[src/rtl/sca_blk_pool.sv]
// SCA block manager: free-block bitmap, LCT FIFO awaiting the L1A decision, and a handshaked readout queue.
// Build macro SCA_OVERWRITE_EN: an LCT with the pool empty reuses WR_BLK and marks the entry sf=1.
module sca_blk_pool #(
  parameter int NBLK      = 16,
  parameter int LCT_DEPTH = 16,
  parameter int L1A_DEPTH = 8,
  localparam int AW = $clog2(NBLK),
  localparam int LW = $clog2(LCT_DEPTH) + 1,
  localparam int QW = $clog2(L1A_DEPTH) + 1
) (
  input  logic          CLK,
  input  logic          RST,
  input  logic          LCT,
  input  logic          L1A_VALID,
  input  logic          L1A_MATCH,
  input  logic          RD_ACK,
  input  logic          RD_DONE,
  input  logic [AW-1:0] RD_DONE_BLK,
  output logic [AW-1:0] WR_BLK,
  output logic          WR_STRB,
  output logic          RD_VALID,
  output logic [AW-1:0] RD_BLK,
  output logic          RD_SCAFULL,
  output logic          SCAFULL,
  output logic [AW:0]   NFREE,
  output logic [LW-1:0] NLCT,
  output logic [QW-1:0] NL1A,
  output logic          NOLCT,
  output logic          LCT_FULL_ERR,
  output logic          L1A_FULL_ERR,
  output logic [15:0]   ERR_WORD
);

  localparam int LPW = LW - 1;
  localparam int QPW = QW - 1;
  localparam int NW  = AW + 1;

  typedef struct packed {
    logic [AW-1:0] blk;
    logic          sf;
  } entry_t;

  entry_t          lct_mem [LCT_DEPTH];
  entry_t          rq_mem  [L1A_DEPTH];
  logic [NBLK-1:0] free_map, free_n, alloc_mask, rel_mask;
  logic [LPW-1:0]  lct_wr, lct_rd;
  logic [QPW-1:0]  rq_wr, rq_rd, rq_rd_n;
  logic [LW-1:0]   nlct_n;
  logic [QW-1:0]   nl1a_n, rq_left;
  logic [NW-1:0]   nfree_n;
  logic [AW-1:0]   alloc_idx;
  logic [15:0]     err_n;
  entry_t          push_entry, lct_head, rd_head_n;
  logic            alloc_any, lct_pop, lct_full_eff, lct_ok, lct_alloc, lct_push;
  logic            rq_pop, rq_push, rq_full_eff, rel_l1a, lct_err_n, l1a_err_n;

  function automatic logic [3:0] sat4(input logic [15:0] v);
    return (v > 16'd15) ? 4'hF : v[3:0];
  endfunction

  function automatic logic [7:0] sat8(input logic [15:0] v);
    return (v > 16'd255) ? 8'hFF : v[7:0];
  endfunction

  // Lowest-index free block, taken from the bitmap as it stood before this cycle's releases.
  always_comb begin
    // NOTE: every combinational output gets a default first so no path leaves it unassigned (no latch).
    alloc_any = 1'b0;
    alloc_idx = '0;
    for (int i = NBLK - 1; i >= 0; i--) begin
      if (free_map[i]) begin
        alloc_any = 1'b1;
        alloc_idx = AW'(i);
      end
    end
  end

  assign lct_head     = lct_mem[lct_rd];
  assign lct_pop      = L1A_VALID && (NLCT != '0);
  assign rq_pop       = RD_ACK && RD_VALID;
  assign lct_full_eff = (NLCT == LW'(LCT_DEPTH)) && !lct_pop;
  assign rq_full_eff  = (NL1A == QW'(L1A_DEPTH)) && !rq_pop;
  assign lct_ok       = LCT && !lct_full_eff;
  assign lct_alloc    = lct_ok && alloc_any;
  assign rq_push      = lct_pop && L1A_MATCH && !rq_full_eff;
  assign rel_l1a      = lct_pop && !rq_push && !lct_head.sf;

`ifdef SCA_OVERWRITE_EN
  assign lct_push       = lct_ok;
  assign push_entry.blk = alloc_any ? alloc_idx : WR_BLK;
  assign push_entry.sf  = !alloc_any;
`else
  assign lct_push       = lct_alloc;
  assign push_entry.blk = alloc_idx;
  assign push_entry.sf  = 1'b0;
`endif

  // Releases of an already-free block are harmless ORs; the count is recomputed from the bitmap.
  always_comb begin
    alloc_mask = '0;
    rel_mask   = '0;
    if (lct_alloc) alloc_mask[alloc_idx] = 1'b1;
    if (rel_l1a)   rel_mask[lct_head.blk] = 1'b1;
    if (RD_DONE)   rel_mask[RD_DONE_BLK] = 1'b1;
    free_n  = (free_map | rel_mask) & ~alloc_mask;
    nfree_n = '0;
    for (int i = 0; i < NBLK; i++) nfree_n = nfree_n + NW'(free_n[i]);
  end

  assign nlct_n  = NLCT + LW'(lct_push) - LW'(lct_pop);
  assign nl1a_n  = NL1A + QW'(rq_push) - QW'(rq_pop);
  assign rq_left = NL1A - QW'(rq_pop);
  assign rq_rd_n = rq_rd + QPW'(rq_pop);
  // First-word-fall-through head: an empty queue shows the entry being pushed this cycle.
  assign rd_head_n = (rq_left == '0) ? lct_head : rq_mem[rq_rd_n];

  assign lct_err_n = LCT_FULL_ERR || (LCT && lct_full_eff);
  assign l1a_err_n = L1A_FULL_ERR || (lct_pop && L1A_MATCH && rq_full_eff);

  always_comb begin
    err_n = 16'h0000;
    if (lct_err_n)
      err_n = {4'hB, 3'b100, l1a_err_n, sat4(16'(nlct_n)), sat4(16'(nfree_n))};
    else if (l1a_err_n)
      err_n = {4'hB, 3'b010, 1'b0, sat8(16'(nl1a_n))};
  end

  // NOTE: storage arrays carry no reset; the pointers and counts decide which words are meaningful.
  always_ff @(posedge CLK) begin
    if (lct_push) lct_mem[lct_wr] <= push_entry;
    if (rq_push)  rq_mem[rq_wr]   <= lct_head;
  end

  // NOTE: all state updates use non-blocking assignments so every register sees pre-edge values.
  always_ff @(posedge CLK) begin
    if (RST) begin
      free_map     <= '1;
      NFREE        <= NW'(NBLK);
      SCAFULL      <= 1'b0;
      WR_BLK       <= '0;
      WR_STRB      <= 1'b0;
      lct_wr       <= '0;
      lct_rd       <= '0;
      NLCT         <= '0;
      rq_wr        <= '0;
      rq_rd        <= '0;
      NL1A         <= '0;
      RD_VALID     <= 1'b0;
      RD_BLK       <= '0;
      RD_SCAFULL   <= 1'b0;
      NOLCT        <= 1'b0;
      LCT_FULL_ERR <= 1'b0;
      L1A_FULL_ERR <= 1'b0;
      ERR_WORD     <= 16'h0000;
    end else begin
      free_map     <= free_n;
      NFREE        <= nfree_n;
      SCAFULL      <= (nfree_n == '0);
      WR_STRB      <= lct_push;
      if (lct_push) begin
        WR_BLK <= push_entry.blk;
        lct_wr <= lct_wr + LPW'(1);
      end
      if (lct_pop) lct_rd <= lct_rd + LPW'(1);
      NLCT         <= nlct_n;
      if (rq_push) rq_wr <= rq_wr + QPW'(1);
      rq_rd        <= rq_rd_n;
      NL1A         <= nl1a_n;
      RD_VALID     <= (nl1a_n != '0);
      RD_BLK       <= rd_head_n.blk;
      RD_SCAFULL   <= rd_head_n.sf;
      NOLCT        <= L1A_VALID && (NLCT == '0);
      LCT_FULL_ERR <= lct_err_n;
      L1A_FULL_ERR <= l1a_err_n;
      ERR_WORD     <= err_n;
    end
  end

endmodule

[config.mk]
export PLATFORM = ihp-sg13g2
export DESIGN_NAME = sca_blk_pool
export DESIGN_NICKNAME = d
export VERILOG_FILES = /design/src/rtl/sca_blk_pool.sv
export SDC_FILE = /design/constraint.sdc
export NUM_CORES = 1
export LEC_CHECK = 0
export CORE_ASPECT_RATIO = 1.1
export CORE_UTILIZATION = 65
export CTS_CLUSTER_DIAMETER = 150
export CTS_CLUSTER_SIZE = 5
export DETAILED_ROUTE_END_ITERATION = 8
export DONT_BUFFER_PORTS = 1
export PLACE_DENSITY = 0.87
export SLEW_MARGIN = 25
export SYNTH_ARGS = -nofsm -noshare
export SYNTH_HDL_FRONTEND = slang
export SYNTH_SLANG_ARGS = --single-unit
[constraint.sdc]
create_clock -name CLK -period 10.23 [get_ports CLK]
set_clock_uncertainty 0.15 [all_clocks]
set_input_delay 2.046 -clock CLK [delete_from_list [all_inputs] [get_ports CLK]]
set_output_delay 2.046 -clock CLK [all_outputs]
set_load 0.01 [all_outputs]
# Word level (Yosys, flattened, before mapping)
# Memories as Yosys holds them, arrays and structs flattened. A register that Yosys moved wholly into a read port is not among the register bits.
# Index checks and enable logic that the tools add are counted.
# word_totals
ramBits	104
in_bits	11
regBits	75
word_cells	141
n_memories	2
# mem_list
memory	depth	word_bits	read_ports	rd_ports_with_merged_regs	write_ports	line	text
lct_mem	16	4	1	1	1	43	entry_t lct_mem [LCT_DEPTH];
rq_mem	8	5	1	0	1	44	entry_t rq_mem [L1A_DEPTH];
# op_classes
order_cmp	8
add_sub_neg	24
n_mux	52
bitwise	4
eq_ne	2
reduce_logical	30
# ops
operator	n
2-to-1 mux 16 bit	5
2-to-1 mux 4 bit	20
adder 5 x 1 -> 5 bit	12
bitwise OR 16 bit	2
2-to-1 mux 1 bit	23
bitwise AND 16 bit	1
logical AND 1 bit	16
NOT 16 bit	1
< comparator 4 x 5 -> 1 bit, second input constant	3
demux 1 bit (select 4 bit)	3
>= comparator 4 x 1 -> 1 bit, second input constant	3
> comparator 5 x 4 -> 1 bit, second input constant	2
logical NOT 5 bit	2
adder 4 x 1 -> 4 bit, second input constant	2
subtractor 4 x 1 -> 4 bit	2
adder 4 x 1 -> 5 bit	1
equality test 5 bit, second input constant	1
logical NOT 1 bit	5
2-to-1 mux 5 bit	1
nonzero test 5 bit	1
subtractor 5 x 1 -> 5 bit	1
adder 3 x 1 -> 4 bit	1
adder 4 x 1 -> 4 bit	1
equality test 4 bit, second input constant	1
9 further kinds	10

# Longest topological paths before layout
# Gate-level depths: netlist of the first run.
# depth
ltp_word	41
ltp_mapped	22
ltp_nobuf	16

# Least setup slack after synthesis of the first run
# No wires, ideal clock.
# synth_timing
kind	input to register
from	input RD_ACK
to	register ERR_WORD[0]
path_stages	19
path_slack_ps	5540
arrival_time_ps	4424
required_time_ps	9963
cell_sequence	nand2_2 nand4_1 buf_1 a21oi_1 and4_1 buf_2 o21ai_1 a22oi_1 xnor2_1 mux2_1 a21o_2 buf_8 xor2_1 xor2_1 xnor2_1 o21ai_1 a21oi_2 and3_2 a21o_1
# synth_via
elab_chain_cells	31
elab_cells_between_ends	36
cone_classes	add/sub (17); order compare (1); mux (5); bitwise (3); reduce/logical (10)
# synth_rtl
item	line	text
from (decl)	16	input logic RD_ACK,
logical AND 1 bit (*)	80	assign rq_pop = RD_ACK && RD_VALID;
logical NOT 1 bit	82	assign rq_full_eff = (NL1A == QW'(L1A_DEPTH)) && !rq_pop;
logical AND 1 bit	82	
logical NOT 1 bit	85	assign rq_push = lct_pop && L1A_MATCH && !rq_full_eff;
logical AND 1 bit	85	
logical NOT 1 bit	86	assign rel_l1a = lct_pop && !rq_push && !lct_head.sf;
logical AND 1 bit (2 in series)	86	
2-to-1 mux 16 bit	103	if (rel_l1a) rel_mask[lct_head.blk] = 1'b1;
[4 not listed]	n/a	
adder 1 x 1 -> 2 bit	107	for (int i = 0; i < NBLK; i++) nfree_n = nfree_n + NW'(free_n[i]);
adder 2 x 1 -> 3 bit	107	
adder 3 x 1 -> 4 bit	107	
adder 4 x 1 -> 5 bit	107	
adder 5 x 1 -> 5 bit (11 in series)	107	
> comparator 5 x 4 -> 1 bit	58	return (v > 16'd15) ? 4'hF : v[3:0];
2-to-1 mux 4 bit	58	
2-to-1 mux 16 bit (*)	122	if (lct_err_n)
to (signal assigned)	175	ERR_WORD <= err_n;
to (decl)	31	output logic [15:0] ERR_WORD
# Mark *: on every way between the ends. The rest lies on a longest branch, timed or not.
# A chain may end at the register's enable or synchronous reset.

# Final worst setup path of the first run
# Ends and elaborated chain as after synthesis.

==> results of run 1 <==
[path summary, 6_finish.rpt]
path / startpoint / endpoint / slack (ns) / cells after the start
setup / recovery: RD_ACK / ERR_WORD[0] / 5.44 / 16
hold reg to reg: lct_mem[2][3] / lct_mem[2][3] / 0.17 / 1
setup reg to reg: flop / SCAFULL / 6.28 / 19
hold / removal: lct_mem[2][3] / lct_mem[2][3] / 0.17 / 1
[cells by family after synthesis]
group	share of synthesized area [%]
compound gates	8.103
mux	16.59
xor+xnor	4.104
flops	50.88
other cells	0.08921
simple gates	15.22
buf+inv	5.007
[synthesized netlist by cell type (13+ instances only)]
cell / n
a21oi_1: 47
a22oi_1: 16
and2_1: 22
buf_1: 56
dfrbpq_1: 169
inv_1: 27
mux2_1: 111
mux4_1: 18
nand2_1: 46
nand2b_1: 24
nand3_1: 13
nor2_1: 68
nor2b_1: 17
nor3_1: 27
o21ai_1: 43
or2_1: 26
xnor2_1: 31
xor2_1: 15
[worst max-delay path, stage by stage]
cell and delay, ns:
nand2_2 0.06, nand4_1 0.30, a21o_1 0.26, nor4_1 0.35
o21ai_1 0.14, a22oi_1 0.13, buf_1 0.17, a21oi_1 0.10
nor2_1 0.26, xor2_1 0.22, xor2_1 0.16, xnor2_1 0.16
o21ai_1 0.13, a21oi_2 0.12, and3_2 0.18, a21o_1 0.10
[per-layer routing]
metal   share of wire (%)  vias up  wire length [um]
Metal1                  -     3285                 -
Metal2                 54     2959             15040
Metal3                 39      259             10860
Metal4                6.3        2              1738
Metal5                  0        -                 0
[stage by stage]
step	area, um^2	hold WS, ns	total power [mW]
2_1_floorplan	17510	0.1470	1.219
3_3_place_gp	17060	0.1564	1.256
3_5_place_dp	17060	0.1589	1.264
4_1_cts	18610	0.1668	1.949
5_1_grt	18610	0.1753	2.010
6_report	18610	0.1655	1.948
[sequential cells by signal (all words and copies together) (netlist names), 4 cells and up, named ones only]
name and flops:
RD_BLK 4, lct_rd 4, WR_BLK 4, free_map 16
lct_mem 64, rq_mem 32, ERR_WORD 12, NLCT 5
NFREE 5, NL1A 4, lct_wr 4
[report_power, final]
group          internal [mW]  switching [mW]
clock                  0.466           0.216
sequential             0.964          0.0397
combinational          0.115           0.146
[final cells by class]
class | instances | area, um^2 | share of cell area (%)
inverter | 28 | 157.9 | 0.8481
tie | 172 | 1248 | 6.707
multi-input combinational | 584 | 7163 | 38.49
timing repair buffer | 29 | 210.5 | 1.131
clock inverter | 9 | 48.99 | 0.2632
sequential | 169 | 8279 | 44.48
clock buffer | 49 | 1504 | 8.082
[cells in the final DEF, fill, tap and decap left out, types with 11 or more instances in the layout]
cell type	count
inv_1	36
and2_1	22
tiehi	169
xor2_1	15
nand2b_1	24
dfrbpq_1	169
nand2_1	46
buf_1	29
a221oi_1	11
or2_1	26
xnor2_1	31
a21o_1	11
o21ai_1	43
nand3_1	13
nor3_1	27
nor2_1	68
a22oi_1	16
buf_16	16
buf_8	33
nor2b_1	17
a21oi_1	47
mux4_1	18
mux2_1	111
==> summary.md, run 1 <==
| Metric | Value |
|---|---|
| CP startpoint kind | primary input |
| Setup violators final | 0 |
| Post-Route WL | roughly 28 mm |
| Worst endpoint data arrival time | 4.89 ns |
| Total GRT Usage | 10.15% |
| Synthesized area per cell | 19.03 um^2 |
| Min Tclk post-route | 4.790 ns |
| Synth warnings | 1 |
| Post-CTS Setup Bufs | 0 |
| Setup ws final | 5.440 ns |
| Pwr dens | 104.7 nW/um^2 |
| Dpl cells | 982 |
| Failing checks | max-fanout violations |
| Starting Density | 66.63% |
| TritonCTS buffer count | between 40 and 50 |
| DIE AREA | 37350 um^2 |
| P&R area growth vs syn | 14.38% |
| Rows | 43 |
| First-pass GRT wire length | ~43 mm |
| Peak Freq | between 0.2 and 0.25 GHz |
| Slew HR | 76.84% |
| CTS tree | built |
| H-tree depth | 5 |
| DR WL/cell | 26.57 um |
| Fin crit share | 46.82% |
| Clock slew at reported path FFs | 0.03 ns |
| Leakage | 492.2 nW |
| Vias in the first global route | between 6000 and 7000 |
| Share of post-route cells with drive strength above 1 | 6.058% |
| # hold bufs at CTS | 0 |
| ANT cells | 0 |
| Top FF cell, synth | dfrbpq_1 |
| Core area | 24420 um^2 |
| Ports | 56 |
| Pre-CTS WS | between 5 and 6 ns |
| Crit-path max FO | 8 |
| Post-Layout Cell Count | 1040 |
| Hold Path Class | reg2reg |
| Yosys top cell area share | 50.88% |
| Largest net degree at the start of global routing | 59 |
| ANT nets after route | 0 |
| Post-Syn Area | 16270 um^2 |
| Metal4 usage in global routing | 0.6262% |
| Critical Path Sink Type | flop |
| Seq/Total Area, Yosys | 50.88% |
| Final Slew Violations | 0 |
| Area leader, netlist | dfrbpq_1 |
| Fin util | 76.22% |
| Global Route Metal3 Usage | 13.99% |
| Remaining DRCs | 0 |
| Clock root buffer | buf_8 |
| Initial DRC Count | 435 |
| Dpl hpwl | 20.02 mm |
| Peak supply drop | 1.595 mV |
| Post_cts resized | 0 |
| Fin. Hold Viols | 0 |
| Max-cap violations | 0 |
| Worst Path Required | 10.33 ns |
| Max-fanout violation count | 1 |
| Filler cells | 945 |
| Die height | between 200 and 250 um |
| Antenna violations before repair | 0 |
| Synth unique cells | 41 |
| Longest Clk Path Bufs | 3 |
| #FFs+latches synth | 169 |
| Total grt overflow | 0 |
| Worst setup path class | in2reg |
| Cells after Synth | roughly 860 |
| Clock Latency Late Sink | between 0.3 and 0.4 ns |
| CTS Sinks | roughly 170 |
| Top post-synthesis cells by area | dfrbpq_1 (51%), mux2_1 (12%), mux4_1 (4.2%), nor2_1 (3.0%), xnor2_1 (2.8%) |
| First-pass detailed-route iteration total | 5 |
| Tap Cells | 0 |
| Post-Route Setup TNS | 0 ns |
| Via density | 6.255 |
| Via count | 6505 |
| Worst-margin pin slew | 0.5806 ns |
| Die W | between 150 and 200 um |
| Placer Congestion | roughly 0.55 |
| Status | finished, violations left |
| Layout Nets | around 1000 |
| GRT busiest layer | Metal2 |
| Grt Metal2 use | 27.50% |
| RSZ-0062 raised after global routing | no |
| IO buf count | 0 |
(Power assumes the default switching activity.)
==> run 2: changes to the inputs <==
- ABC_AREA: not set -> 1
- CORE_UTILIZATION: 65 -> 63
- PLACE_DENSITY: 0.87 -> 0.85
- clock period: 10.23 -> 5 ns (I/O delays scaled with it)
==> run 2 against run 1 <==
Against the previous run:
- the run still ends with max-fanout violations unresolved
- first-iteration DRC count increased by 34%
- utilization decreased by 2.2 points
- total power increased by 120%
- clock-buffer cell count unchanged
- cell area increased by 1.3%
- global-route usage increased by 0.55 points
- cell count increased by 28%
- sequential power increased by 110%
- largest power group unchanged
==> summary.md, run 2 <==
| Metric | Value |
|---|---|
| Status | finished, violations left |
| Failing checks | max-fanout violations |
| Remaining DRCs | 0 (unchanged) |
| Post-Route Setup TNS | 0 ns (unchanged) |
| ANT nets after route | 0 (unchanged) |
| Crit-path max FO | 8 (unchanged) |
| Via density | 5.898 (-5.7%) |
| Post_cts resized | 0 (unchanged) |
| Power share of the combinational group | 18.0% (+4.6 points) |
| Synthesized area per cell | 14.79 um^2 (-22%) |
| Layout Nets | 1331 (+27%) |
| CP startpoint kind | flop |
| IO buf count | 0 (unchanged) |
| Commonest non-fill, non-tap cells in the layout | nand2_1 (221), dfrbpq_1 (169), tiehi (169) |
| Fin. Hold Viols | 0 (unchanged) |
| Pwr dens | 228.2 nW/um^2 (+120%) |
| Starting Density | 64.04% (-2.6 points) |
| Hold_sp | lct_mem[4][2] |
| Top post-synthesis cells by area | dfrbpq_1 (51%), nand2_1 (9.8%), o21ai_1 (6.9%), a21oi_1 (4.7%), nor2_1 (4.1%) |
| Worst endpoint data arrival time | 3.97 ns (-0.92 ns) |
| Total grt overflow | 0 (unchanged) |
| Slew HR | 77.69% (+0.85 points) |
| #FFs+latches synth | 169 (unchanged) |
| Post-Layout Cell Count | 1327 (+28%) |
| Ports | 56 (unchanged) |
| CTS Sinks | 169 (unchanged) |
| Worst setup path class | reg2reg |
| ANT cells | 0 (unchanged) |
| Placer Congestion | 0.5686 (+4.3%) |
| Share of post-route cells with drive strength above 1 | 8.968% (+2.9 points) |
| H-tree depth | 5 (unchanged) |
| Longest Clk Path Bufs | 3 (unchanged) |
| Vias in the first global route | 7633 (+18%) |
| Most used cell, CP | nand3_1 |
| P&R area growth vs syn | 15.56% |
| Initial DRC Count | 584 (+34%) |
| Cells after Synth | 1103 (+29%) |
| Max-fanout violation count | 1 (unchanged) |
| Switching Fraction | 24.67% (+4.0 points) |
| Min Tclk post-route | just under 4 ns |
| Cells on Worst Hold Path | 2 (+1) |
| Fin util | 74.01% (-2.2 points) |
| Core area | 25470 um^2 (+4.3%) |
| Hold Path Class | reg2reg |
| Clock Latency Late Sink | 0.37 ns (about the same) |
| Clock root buffer | buf_8 |
| Critical Path Slowest Stage Cell | nor2b_1 |
| Top FF cell, synth | dfrbpq_1 |
| Area of the multi-input gates | 6715 um^2 (-6.3%) |
| Flop2flop setup slack | 1.12 ns (-5.16 ns) |
| CP peak stage delay | 0.42 ns (+0.07 ns) |
| DIE AREA | 38390 um^2 (+2.8%) |
| Internal Power | 3.239 mW (+110%) |
| Peak Freq | 0.2575 GHz |
| Biggest regs | lct_mem x64, rq_mem x32, free_map x16 |
| First-pass GRT wire length | 48.22 mm (+11%) |
| TritonCTS buffer count | 49 (unchanged) |
| Clock slew at reported path FFs | 0.03 ns (about the same) |
| Tap Cells | 0 (unchanged) |
| Largest net degree at the start of global routing | 31 (-47%) |
| Synth warnings | 1 (unchanged) |
| Dpl cells | 1269 (+29%) |
| Die height | 203.8 um (+1.4%) |
| Filler cells | 1139 (+21%) |
| Total GRT Usage | 10.69% (+0.55 points) |
| Final Slew Violations | 0 (unchanged) |
| Dpl hpwl | 22.58 mm (+13%) |
| Seq/Total Area, Yosys | 50.76% (-0.12 points) |
| Critical Path Sink Type | flop |
| Reg2Reg Depth | 28 (+9) |
| Register area | 8279 um^2 (unchanged) |
| Clock network fraction of design power | 32.5% (-2.5 points) |
| RSZ-0062 raised after global routing | no |
| Worst-margin pin slew | 0.5594 ns (-0.02125 ns) |
| Worst Path Required | 5.08 ns (-5.25 ns) |
| First-pass detailed-route iteration total | 5 (unchanged) |
| Max-cap violations | 0 (unchanged) |
| Yosys top cell area share | 50.76% (-0.12 points) |
| Reg2Reg Capture Point | ERR_WORD[3] |
| Largest Register | lct_mem |
| Hold endpoint | lct_mem[4][2] |
| Largest register FFs | 64 (unchanged) |
| # hold bufs at CTS | 0 (unchanged) |
| Setup ws final | 1.117 ns (-4.323 ns) |
| Pre-CTS WS | 1.158 ns (-4.000 ns) |
| Fin crit share | 77.66% |
| Post-Route WL | 30.13 mm (+9.0%) |
| Post-CTS Setup Bufs | 0 (unchanged) |
| Synth top cells by count | nand2_1 (221), dfrbpq_1 (169), o21ai_1 (124), inv_1 (110), nor2_1 (92) |
| Area leader, netlist | dfrbpq_1 |
| Setup violators final | 0 (unchanged) |
| Rows | 44 (+2.3%) |
| Synth unique cells | 39 (-4.9%) |
| Most frequent cell after synthesis | nand2_1 |
| Post-Syn Area | 16310 um^2 (+0.23%) |
| Net Sw Power | 1.061 mW (+160%) |
| Die W | 188.4 um (+1.4%) |
| DR WL/cell | 22.71 um (-15%) |
| Commonest non-fill, non-tap cell in the layout | nand2_1 |
| CTS tree | built |
| Seq pwr share | 49.6% (-1.9 points) |
| Leakage | 525.0 nW (+6.7%) |
| Tot Pwr | 4.301 mW (+120%) |
| Peak supply drop | 7.810 mV (+390%) |
| Antenna violations before repair | 0 (unchanged) |
| Via count | 7827 (+20%) |
run 2: area by class of cell:
| cell class | instances | area share [%] |
|---|---|---|
| Sequential cell | 169 | 43.93 |
| Multi-Input combinational cell | 760 | 35.63 |
| Clock buffer | 49 | 7.980 |
| Tie cell | 172 | 6.623 |
| Inverter | 129 | 4.082 |
| Timing Repair Buffer | 39 | 1.502 |
| Clock inverter | 9 | 0.2599 |
run 2: kinds of logic after synthesis:
family	count (synthesis)	share of synthesized area (%)
AO/OA/AOI/OAI	232	13.43
flip-flops	169	50.76
XOR/XNOR	28	2.492
AND/OR/NAND/NOR	500	25.25
other	2	0.08900
buffers and inverters	172	7.977
run 2: critical path, delay by kind of cell (launching register included):
family | cells | cell delay [ns]
and+or+nand+nor | 15 | 1.72
buffers and inverters | 8 | 1.00
AOI/OAI and AO/OA | 4 | 0.50
DFF | 1 | 0.26
xor gates and xnor gates | 1 | 0.12
run 2: metrics by stage:
step | hold WS (ns) | cell area, um^2
2_1_floorplan | 0.1157 | 17540
3_3_place_gp | 0.1258 | 17290
3_5_place_dp | 0.1295 | 17290
4_1_cts | 0.1381 | 18850
5_1_grt | 0.1500 | 18850
6_report | 0.1360 | 18850
run 2: how the worst max path moves through the flow:
stage / from / endpoint / slack (ns)
floorplan: RD_ACK / ERR_WORD[2] / 1.57
global placement: flop / ERR_WORD[2] / 1.30
detailed placement: RD_ACK / ERR_WORD[2] / 1.16
CTS: flop / ERR_WORD[2] / 1.19
global route: flop / ERR_WORD[0] / 0.83
finish: flop / ERR_WORD[3] / 1.12
run 2: per-layer routing:
layer   routed length [um]  up-vias  part of all wire, %  track usage (%)
Metal1                   -     3987                    -                -
Metal2               15520     3523                   51            27.70
Metal4                2050        6                  6.8           0.8161
Metal5                   9        -                0.030                0
Metal3               12550      311                   42            15.74
run 2: power groups by stage:
stage               logic, mW  clock network [mW]  registers (mW)
floorplan               0.616                   0            2.11
CTS                     0.758                1.40            2.14
detailed placement      0.744                   0            2.15
global placement        0.721                   0            2.15
finish                  0.773                1.40            2.13
global route            0.856                1.46            2.15
